**src/rtl/matrix_loader_pkg.sv**
```systemverilog
// Shared constants, order codes and FSM state type for the matrix loader.
package matrix_loader_pkg;

  localparam int unsigned ELEM_W = 8;
  localparam int unsigned MAX_N  = 5;
  localparam int unsigned MAT_W  = MAX_N * MAX_N * ELEM_W;  // 200
  localparam int unsigned CNT_W  = 5;                       // holds up to 25 elements

  localparam logic [1:0] ORD_2X2 = 2'b00;
  localparam logic [1:0] ORD_3X3 = 2'b01;
  localparam logic [1:0] ORD_4X4 = 2'b10;
  localparam logic [1:0] ORD_5X5 = 2'b11;

  typedef enum logic [1:0] {
    StIdle,
    StLoad,
    StPresent
  } state_e;

  // Number of elements n*n for an order code, n = code + 2.
  function automatic logic [CNT_W-1:0] num_elems(input logic [1:0] code);
    logic [CNT_W-1:0] n;
    unique case (code)
      ORD_2X2: n = CNT_W'(4);
      ORD_3X3: n = CNT_W'(9);
      ORD_4X4: n = CNT_W'(16);
      default: n = CNT_W'(25);
    endcase
    return n;
  endfunction

endpackage

```
**src/rtl/matrix_loader.sv**
```systemverilog
// Streams signed elements (row-major) into a packed matrix for the determinant
// unit, then presents it with a valid/ack handshake.
// Optional feature: define MATRIX_LOADER_DET_CAPTURE_EN to add det/det_out/det_valid,
// which register the determinant result when the presented matrix is acknowledged.
module matrix_loader #(
  parameter int unsigned ELEM_W = matrix_loader_pkg::ELEM_W,
  parameter int unsigned MAX_N  = matrix_loader_pkg::MAX_N
) (
  input  logic                            clk,
  input  logic                            rst,
  input  logic                            start,
  input  logic [1:0]                      tamanho,
  input  logic                            abort,
  input  logic signed [ELEM_W-1:0]        dado,
  input  logic                            dado_valid,
  output logic                            dado_ready,
  output logic [MAX_N*MAX_N*ELEM_W-1:0]   matriz,
  output logic [1:0]                      sinalizador,
  output logic                            matriz_valid,
  input  logic                            matriz_ack,
`ifdef MATRIX_LOADER_DET_CAPTURE_EN
  input  logic signed [31:0]              det,
  output logic signed [31:0]              det_out,
  output logic                            det_valid,
`endif
  output logic                            busy
);

  import matrix_loader_pkg::*;

  localparam int unsigned NSLOT = MAX_N * MAX_N;

  state_e                    state_q, state_d;
  logic [CNT_W-1:0]          cnt_q, cnt_d;
  logic [NSLOT*ELEM_W-1:0]   matriz_q, matriz_d;
  logic [1:0]                sinal_q, sinal_d;
  logic [CNT_W-1:0]          nelem;
  logic [CNT_W-1:0]          slot;
  logic                      last;

  // Transfer k lands in element slot N-1-k, so the first element ends up on top.
  assign nelem = num_elems(sinal_q);
  assign slot  = nelem - CNT_W'(1) - cnt_q;
  assign last  = (cnt_q == nelem - CNT_W'(1));

  // State, counter and matrix registers.
  always_ff @(posedge clk or posedge rst) begin
    if (rst) begin
      state_q  <= StIdle;
      cnt_q    <= '0;
      matriz_q <= '0;
      sinal_q  <= ORD_2X2;
    end else begin
      state_q  <= state_d;
      cnt_q    <= cnt_d;
      matriz_q <= matriz_d;
      sinal_q  <= sinal_d;
    end
  end

  // Next-state and datapath updates; abort always takes priority.
  always_comb begin
    state_d  = state_q;
    cnt_d    = cnt_q;
    matriz_d = matriz_q;
    sinal_d  = sinal_q;
    case (state_q)
      StIdle: begin
        if (start && !abort) begin
          state_d  = StLoad;
          sinal_d  = tamanho;
          matriz_d = '0;
          cnt_d    = '0;
        end
      end
      StLoad: begin
        if (abort) begin
          state_d  = StIdle;
          matriz_d = '0;
          cnt_d    = '0;
        end else if (dado_valid) begin
          for (int e = 0; e < int'(NSLOT); e++) begin
            if (slot == CNT_W'(e)) matriz_d[e*ELEM_W +: ELEM_W] = dado;
          end
          cnt_d = cnt_q + CNT_W'(1);
          if (last) state_d = StPresent;
        end
      end
      StPresent: begin
        if (abort) begin
          state_d  = StIdle;
          matriz_d = '0;
        end else if (matriz_ack) begin
          state_d = StIdle;
        end
      end
      default: state_d = StIdle;
    endcase
  end

  // Handshake flags decode straight from the state register.
  always_comb begin
    dado_ready   = (state_q == StLoad);
    matriz_valid = (state_q == StPresent);
    busy         = (state_q != StIdle);
    matriz       = matriz_q;
    sinalizador  = sinal_q;
  end

`ifdef MATRIX_LOADER_DET_CAPTURE_EN
  logic               cap;
  logic signed [31:0] det_out_q;
  logic               det_valid_q;

  assign cap = (state_q == StPresent) && matriz_ack && !abort;

  // Capture the determinant on a clean acknowledge; det_valid is a one-cycle pulse.
  always_ff @(posedge clk or posedge rst) begin
    if (rst) begin
      det_out_q   <= '0;
      det_valid_q <= 1'b0;
    end else begin
      det_valid_q <= cap;
      if (cap) det_out_q <= det;
    end
  end

  assign det_out   = det_out_q;
  assign det_valid = det_valid_q;
`endif

endmodule

```
**config.mk**
```make
export PLATFORM = asap7
export DESIGN_NAME = matrix_loader
export DESIGN_NICKNAME = d
export VERILOG_FILES = /design/src/rtl/matrix_loader_pkg.sv /design/src/rtl/matrix_loader.sv
export SDC_FILE = /design/constraint.sdc
export NUM_CORES = 1
export LEC_CHECK = 0
export BUFFER_PORTS_ARGS = -buffer_cell BUFx2_ASAP7_75t_R
export CORE_ASPECT_RATIO = 0.75
export CORE_UTILIZATION = 30
export CORNER = BC
export DETAILED_ROUTE_END_ITERATION = 8
export PLACE_DENSITY = 0.55
export SLEW_MARGIN = 20
export SYNTH_ARGS = -nofsm -noshare
export SYNTH_HDL_FRONTEND = slang
export SYNTH_SLANG_ARGS = --single-unit
```
**constraint.sdc**
```tcl
# times in ps, capacitances in fF
create_clock -name clk -period 370 [get_ports clk]
set_input_delay 18.5 -clock clk [delete_from_list [all_inputs] [get_ports clk]]
set_output_delay 18.5 -clock clk [all_outputs]
set_load 0.5 [all_outputs]
```
==> out/metrics.cfg, run 1 <==
[pwr]
p_int_w=0.00104
pwr-share-clk=0.352
pwr-share-comb=0.349
cellLeakagePower_nw=75.9
p_total_w=0.00186
powerDensity_nw_per_um2=10300
peakVddDrop_mv=3.91
net-switching-power_w=0.000821
p_seq_frac=0.298
switching_share=0.440

[die]
num_io_pins=221
die_w_um=27.4
core_sq_um=480
start_util=0.304
num_rows=70
die-area_sq_um=579
die_y_um=21.1

[yosys]
synth_top_area_share=0.544
yosysUniqueCellTypes=42
async_flop_share=1.00
synthFlopType=DFFASRHQNx1
synth_warnings=1
synth.area.top_cells=DFFASRHQNx1, OAI22x1, INVx1, BUFx2, OA21x2
synthesis.area_sq_um=146
synth_top_area_cell=DFFASRHQNx1
synthCells=899
synth_seq_cells=209
ys_seq_area_frac=0.544
avgSynthCellArea_sq_um=0.162

[sta]
setup_tns_ps=0
worst_pin_slew_ps=192
setup_viol=0
fin_crit_ps=299
fin_worst_skew_ps=5.52
report.final.slew_viol_count=0
max_slew_margin=0.401
rsz0062_at_grt=false
hold_ws_ps=5.05
fmax_ghz=3.34
period_share=0.808
hold_viol_final=0

[routing]
drc=0
ant_nets=0
wl_per_cell_um=2.65
vias_per_cell=7.07
first_iter_violations=442
wirelength_um=4030
vias=10700
dr.pass1.iters=4

[worst_setup_path]
start_kind=flop
cpPeakStageDelay_ps=83
cp-end-kind=flop
path_max_fanout=15
crit_buf_inv=1
cpMaxStageDelayCell=DFFASRHQNx1
path_cells=AND2x2 -> AO31x2 -> OR4x1 -> NAND3x1 -> NOR2x1 -> AO32x1 -> BUFx2
cp.arrival_ps=357
path_class=reg2reg
required_ps=428
crit_family=simple AND/OR/NAND/NOR gates

[global_routing]
first_global_vias=9535
grt_start_max_net_pins=67
grt_pass1_wl_um=5840
grt_usage=0.0812
grt.overflow.total=0

[clock_network]
cts_tree=built
post_cts_resized=0
clock_sinks=209
cts_buffers=13
cts_root_buffer=BUFx8
clock_latency_ps=62
cts_htree_levels=1
clk_path_buf_depth=3
clk_pin_slew_ps=14

[min_path]
worstHoldPathType=in2async

[place]
io_buffers=220
gp_congestion=0.562
dp_hpwl_um=2910
dp.cells=1449

[run]
max-cap-violations=0

[cells_and_area]
nets=1355
drive_above_1_share=0.288
layoutNonFillerInstCount=1521
syn_to_final_growth_pct=23.8
num_antenna_cells=0

[run_status]
status=finished, final reports clean

==> Yosys cell counts (6+ instances only) <==
cell / instances
AND2x2: 8
AND4x1: 10
AND5x1: 13
AO21x1: 8
AO221x1: 6
AO32x1: 25
BUFx2: 44
BUFx3: 12
BUFx4f: 8
BUFx6f: 17
DFFASRHQNx1: 209
INVx1: 217
NAND2x1: 33
NAND3x1: 7
NOR2x1: 6
OA21x2: 29
OAI22x1: 176
OR3x1: 26
==> sequential cells by signal (all words and copies together), names as in the netlist <==
name and cells:
matriz 200, cnt_q 5, sinalizador 2, state_q 2
==> worst paths after layout <==
kind                                    end  cells after the start        start  slack [ps]
min in group clk                 state_q[0]                      5        abort           6
worst max-delay path            matriz[109]                      7     cnt_q[3]          71
worst min-delay path            matriz[101]                      5          rst           5
worst min register to register  matriz[132]                      1  matriz[132]          39
max in group asynchronous       matriz[191]                      6          rst         229
worst max register to register  matriz[109]                      7     cnt_q[3]          71
==> layout by cell type (no fill, tap or decap), drive strengths merged, types with 9 or more instances in the layout <==
| cell | Yosys | final |
|---|---|---|
| AND2 | 9 | 9 |
| AND4 | 11 | 11 |
| DFFASRHQN | 209 | 209 |
| AO21 | 11 | 11 |
| OR3 | 26 | 26 |
| NAND2 | 35 | 35 |
| AO32 | 25 | 25 |
| OAI22 | 176 | 176 |
| INV | 221 | 224 |
| TIEHI | 1 | 209 |
| OA21 | 29 | 29 |
| AND5 | 13 | 13 |
| BUF | 81 | 313 |
==> tightest hold or removal path, cell delays in order <==
cell   delay (ps)
BUFx2          10
BUFx2          12
BUFx2          12
BUFx2          14
INVx4          18
==> power by group through the flow <==
stage | clock network [W] | logic [W] | registers, W
3_5_place_dp | 0 | 0.000641 | 0.000570
4_1_cts | 0.000665 | 0.000654 | 0.000557
6_report | 0.000656 | 0.000651 | 0.000556
5_1_grt | 0.000687 | 0.000684 | 0.000558
2_1_floorplan | 0 | 0.000604 | 0.000554
3_3_place_gp | 0 | 0.000639 | 0.000569
==> logic make-up (layout without fill, tap and decap cells) <==
kind of cell	after synthesis	count (layout)	synth area share
other cells	1	209	0.000300
simple gates	120	120	0.0824
xor+xnor	4	4	0.00450
flops	209	209	0.544
compound gates	263	263	0.249
buf+inv	302	540	0.120
==> repair_timing <==
action | 4_1_cts | 5_1_grt
hold buffers | 50 | 1
hold endpoints to repair | 82 | 3
setup buffers | 0 | 0
==> layout make-up <==
cell class	count	area, sq um
tie cells	209	9.14
inverters	221	9.81
well taps	176	5.13
multi-input cells	387	49.0
clock buffers	15	4.20
repair buffers	298	22.6
clock inverters	6	1.28
flip-flops and latches	209	79.2
fillers	2418	299
==> through the flow <==
stage | utilization | setup WS, ps | instance area (sq um)
6_report | 0.376 | 71.0 | 180
3_5_place_dp | 0.357 | 81.2 | 171
2_1_floorplan | - | 136 | 155
5_1_grt | 0.376 | 63.8 | 180
3_3_place_gp | 0.357 | 84.6 | 171
4_1_cts | 0.376 | 76.6 | 180
==> layer usage <==
metal / global-route usage / vias to the layer above / wire length, um
M6: 0 / 0 / 0
M1: - / 3687 / -
M7: 0 / - / 0
M5: 0.0152 / 0 / 134
M3: 0.150 / 699 / 1830
M4: 0.0248 / 156 / 391
M2: 0.208 / 6205 / 1670
Power figures use the tool's default switching activity.
==> run 2: changes to the inputs <==
- PLACE_DENSITY: 0.55 -> 0.53
- clock period: 370 -> 287 ps (I/O delays scaled with it)
==> run 2 against run 1 <==
Worst hold slack worse by 1.5 ps. Combinational power is 30% higher. Clock power is 23% higher. Cell count is 0.26% lower. Critical path depth stayed put. Final area is 0.41% lower. Critical path type unchanged. Core utilization is 0.16 points lower. Clock skew is 1.7 ps higher. Total power is 27% higher. Non-clock buffer count is 3 lower. Highest routed layer is now M6.
==> out/metrics.cfg, run 2 (synthesis gave the netlist of run 1 again) <==
[worst_setup_path]
start_kind=flop  ; unchanged
path_class=reg2reg  ; unchanged
required_ps=334  ; was 428 ps
cp.arrival_ps=321  ; was 357 ps
cp-end-kind=flop  ; unchanged
path_max_fanout=14  ; was 15

[routing]
wirelength_um=3980  ; was 4030 um
dr.pass1.iters=4  ; unchanged
vias=10900  ; was 10,700
first_iter_violations=247  ; was 442
vias_per_cell=7.16  ; was 7.07
drc=0  ; unchanged
ant_nets=0  ; unchanged
wl_per_cell_um=2.62  ; was 2.65 um

[global_routing]
use_m4=0.0227  ; was 0.0248
gr-usage-m3=0.147  ; was 0.150
first_global_vias=9510  ; was 9,535
grt_pass1_wl_um=5880  ; was 5840 um
grt_usage=0.0812  ; about the same
grt_start_max_net_pins=81  ; was 67
grt.overflow.total=0  ; unchanged
grt_use_m2=0.213  ; was 0.208
gr-max-usage-layer=M2  ; unchanged

[die]
die_y_um=21.1  ; unchanged
start_util=0.304  ; unchanged
num_rows=70  ; unchanged
die-area_sq_um=579  ; unchanged
core_sq_um=480  ; unchanged
die_w_um=27.4  ; unchanged
num_io_pins=221  ; unchanged

[clock_network]
cts_tree=built  ; unchanged
post_cts_resized=0  ; unchanged
clock_latency_ps=64  ; was 62 ps
cts_setup_buffers=0  ; unchanged
cts_htree_levels=1  ; unchanged
cts_root_buffer=BUFx8  ; unchanged
clk_path_buf_depth=3  ; unchanged
clock_sinks=209  ; unchanged
postCtsHoldBufs=48  ; was 50
cts_buffers=13  ; unchanged
clk_pin_slew_ps=19  ; was 14 ps

[place]
dp_hpwl_um=2790  ; was 2910 um
place_ws_ps=25.8  ; was 81.2 ps
gp_congestion=0.551  ; was 0.562
io_buffers=220  ; unchanged

[sta]
fmax_ghz=3.66  ; was 3.34 GHz
setup_tns_ps=0  ; unchanged
fin_worst_skew_ps=7.21  ; was 5.52 ps
report.final.slew_viol_count=0  ; unchanged
period_share=0.952  ; was 0.808
postLayoutSetupSlackWorst_ps=13.8  ; was 71.0 ps
rsz0062_at_grt=false  ; unchanged
worst_pin_slew_ps=224  ; was 192 ps
max_slew_margin=0.301  ; was 0.401
fin_crit_ps=273  ; was 299 ps
setup_viol=0  ; unchanged
hold_viol_final=0  ; unchanged

[cells_and_area]
drive_above_1_share=0.286  ; was 0.288
syn_to_final_growth_pct=23.3  ; was 23.8%
num_antenna_cells=0  ; unchanged
layout_commonest_cell=BUFx2  ; unchanged
nets=1352  ; was 1,355
largest_reg_flops=200  ; unchanged
mostFrequentLayoutCells=BUFx2, INVx1, DFFASRHQNx1, TIEHIx1, OAI22x1  ; unchanged

[min_path]
worstHoldPathType=in2reg  ; was in2async

[pwr]
peakVddDrop_mv=5.23  ; was 3.91 mV
powerDensity_nw_per_um2=13100  ; was 10,300 nW/um^2
cellLeakagePower_nw=74.9  ; was 75.9 nW

[run]
max-cap-violations=0  ; unchanged

[run_status]
status=finished, final reports clean  ; unchanged

[run 2: per-layer routing]
metal,vias to the layer above,wire length (um)
M5,4,132
M7,-,0
M2,6339,1700
M3,697,1790
M1,3680,-
M6,0,3
M4,149,354
[run 2: layout make-up]
cell class	instances	area, sq um
clock buffers	15	4.04
fillers	2363	300
well taps	176	5.13
inverters	221	9.81
multi-input cells	387	49.0
tie cells	209	9.14
repair buffers	295	22.4
flip-flops and latches	209	79.2
clock inverters	5	0.933
[run 2: path summary, 6_finish.rpt]
check	from	endpoint	slack (ps)	cells after the start
setup / recovery	sinalizador[1]	matriz[111]	14	7
hold / removal	tamanho[0]	sinalizador[0]	4	5
setup reg to reg	sinalizador[1]	matriz[111]	14	7
hold reg to reg	matriz[37]	matriz[37]	39	1
max in group asynchronous	rst	matriz[173]	197	6
min in group asynchronous	rst	matriz[127]	9	6
[run 2: metrics by stage]
stage	instance area (sq um)	instances	total power, W	util	hold slack, ps
3_5_place_dp	171	1448	0.00156	0.357	34.3
6_report	180	1517	0.00236	0.375	3.60
2_1_floorplan	155	1107	0.00149	-	18.9
4_1_cts	180	1516	0.00238	0.374	0.336
3_3_place_gp	171	1448	0.00156	0.357	34.0
5_1_grt	180	1517	0.00245	0.375	3.09
[run 2: critical path, stage by stage (launching register included)]
cell         delay [ps]
DFFASRHQNx1          56
OR2x6                27
XOR2x2               20
OR4x1                53
NAND3x1              32
AO21x2               29
AO32x1               22
BUFx2                14
[run 2: where the power goes]
group          switching [W]  total (W)  leakage [nW]  internal [W]
combinational       0.000606   0.000849          49.7      0.000244
sequential         0.0000314   0.000700          20.8      0.000669
clock               0.000403   0.000810          4.40      0.000407
==> run 3: changes to the inputs <==
- CORE_UTILIZATION: 30 -> 45
- PLACE_DENSITY: 0.53 -> 0.71
==> run 3 against run 2 <==
Register-to-register slack is essentially flat. Clock power grew 38%. Combinational power is essentially flat. Worst setup slack got worse by 1.1 ps. Global-route usage is 2.8 points higher. Final area up 1.4%. Highest routed layer is now M5.
==> out/metrics.cfg, run 3 (synthesis gave the netlist of run 1 again) <==
[pwr]
switching_share=0.385  ; was 0.441
net-switching-power_w=0.00103  ; was 0.00104 W
peakVddDrop_mv=5.73  ; was 5.23 mV
cellLeakagePower_nw=78.7  ; was 74.9 nW
powerDensity_nw_per_um2=14700  ; was 13,100 nW/um^2
pwr-share-clk=0.418  ; was 0.343
p_seq_frac=0.265  ; was 0.297
pwr-share-comb=0.317  ; was 0.360
p_int_w=0.00164  ; was 0.00132 W

[min_path]
worstHoldPathType=in2reg  ; unchanged
hold_end=state_q[1]  ; was sinalizador[0]
hold_start=matriz_ack  ; was tamanho[0]
holdPathStages=7  ; was 5

[sta]
hold_viol_final=0  ; unchanged
fin_worst_skew_ps=3.74  ; was 7.21 ps
report.final.slew_viol_count=0  ; unchanged
period_share=0.956  ; was 0.952
fin_crit_ps=274  ; was 273 ps
worst_pin_slew_ps=230  ; was 224 ps
setup_tns_ps=0  ; unchanged
fmax_ghz=3.65  ; was 3.66 GHz
rsz0062_at_grt=false  ; unchanged
max_slew_margin=0.281  ; was 0.301
setup_viol=0  ; unchanged

[clock_network]
clock_sinks=209  ; unchanged
clk_pin_slew_ps=13  ; was 19 ps
clock_latency_ps=72  ; was 64 ps
post_cts_resized=0  ; unchanged
cts_root_buffer=BUFx4  ; was BUFx8
clk_path_buf_depth=3  ; unchanged
cts_tree=built  ; unchanged
postCtsHoldBufs=66  ; was 48
cts_setup_buffers=0  ; unchanged
cts_buffers=24  ; was 13
cts_htree_levels=1  ; unchanged

[die]
die_y_um=17.6  ; was 21.1 um
core_sq_um=319  ; was 480 sq um
die_w_um=22.8  ; was 27.4 um
num_io_pins=221  ; unchanged
start_util=0.457  ; was 0.304
num_rows=57  ; was 70
die-area_sq_um=400  ; was 579 sq um

[worst_setup_path]
start_kind=flop  ; unchanged
reg2reg_depth=7  ; unchanged
path_class=reg2reg  ; unchanged
path_max_fanout=14  ; unchanged
cp-end-kind=flop  ; unchanged
cp.arrival_ps=332  ; was 321 ps
rrSetupSlack_ps=13  ; was 14 ps
r2r-end=matriz[106]  ; was matriz[111]
r2r_start=sinalizador[0]  ; was sinalizador[1]
required_ps=344  ; was 334 ps

[cells_and_area]
nets=1385  ; was 1,352
postLayoutCellArea_sq_um=182  ; was 180 sq um
largest_reg_flops=200  ; unchanged
layout_commonest_cell=BUFx2  ; unchanged
mostFrequentLayoutCells=BUFx2, INVx1, DFFASRHQNx1, TIEHIx1, OAI22x1  ; unchanged
layoutNonFillerInstCount=1501  ; was 1,517
syn_to_final_growth_pct=25.1  ; was 23.3%
num_antenna_cells=0  ; unchanged
drive_above_1_share=0.310  ; was 0.286
fillers=1677  ; was 2,363

[routing]
wl_per_cell_um=2.45  ; was 2.62 um
ant_nets=0  ; unchanged
first_iter_violations=301  ; was 247
drc=0  ; unchanged
vias=11000  ; was 10,900
wirelength_um=3670  ; was 3980 um
vias_per_cell=7.30  ; was 7.16
dr.pass1.iters=4  ; unchanged

[place]
dpl_cell_area_sq_um=170  ; was 171 sq um
gp_congestion=0.571  ; was 0.551
dp.cells=1391  ; was 1,448
dp_hpwl_um=2640  ; was 2790 um
io_buffers=220  ; unchanged

[global_routing]
grt.overflow.total=0  ; unchanged
grt_pass1_wl_um=5540  ; was 5880 um
first_global_vias=9810  ; was 9,510
grt_usage=0.109  ; was 0.0812
grt_start_max_net_pins=54  ; was 81

[run_status]
status=finished, final reports clean  ; unchanged

[run]
max-cap-violations=0  ; unchanged

run 3: metal layers:
metal  wire length, um  share of wire  GRT usage  vias to the layer above
M1                   -              -          -                     3760
M2                1390           0.38      0.284                     6128
M3                1660           0.45      0.201                      908
M4                 485           0.13     0.0349                      166
M5                 136          0.037     0.0209                        0
M6                   0              0          0                        0
M7                   0              0          0                        -
run 3: worst max-delay path by stage:
stage | startpoint | to | slack (ps) | cells past startpoint
2_1_floorplan | cnt_q[3] | matriz[168] | 53 | 8
3_3_place_gp | sinalizador[0] | matriz[2] | 24 | 7
3_5_place_dp | sinalizador[0] | matriz[4] | 20 | 7
4_1_cts | sinalizador[0] | state_q[1] | 16 | 8
5_1_grt | sinalizador[0] | matriz[106] | 5 | 7
6_report | sinalizador[0] | matriz[106] | 13 | 7
run 3: area by class of cell:
class	count	area, sq um	area share
inverters	221	9.81	0.0539
clock buffers	44	7.86	0.0431
well taps	114	3.32	0.0182
repair buffers	317	23.9	0.131
tie cells	209	9.14	0.0502
multi-input cells	387	49.0	0.269
flip-flops and latches	209	79.2	0.435
run 3: metrics by stage:
stage | power, W | utilization | hold WS [ps] | worst slack [ps]
floorplan | 0.00149 | - | 18.9 | 53.3
global placement | 0.00154 | 0.531 | 32.1 | 24.4
detailed placement | 0.00154 | 0.531 | 32.6 | 20.1
CTS | 0.00267 | 0.571 | 3.44 | 16.2
global route | 0.00275 | 0.571 | 2.04 | 5.09
finish | 0.00267 | 0.571 | 6.09 | 12.7
run 3: worst max-delay path: stages, from the launching register on:
cell and delay (ps):
DFFASRHQNx1 61, OR2x6 27, XOR2x2 20, OR4x1 52, NAND3x1 32, AO21x2 28
AO32x1 22, BUFx2 14
run 3: power by group through the flow:
stage                     logic, W  clock network, W  registers (W)
after floorplan           0.000779                 0       0.000714
after global placement    0.000815                 0       0.000722
after detailed placement  0.000820                 0       0.000723
after CTS                 0.000842           0.00112       0.000708
after global routing      0.000881           0.00116       0.000710
final                     0.000846           0.00112       0.000708
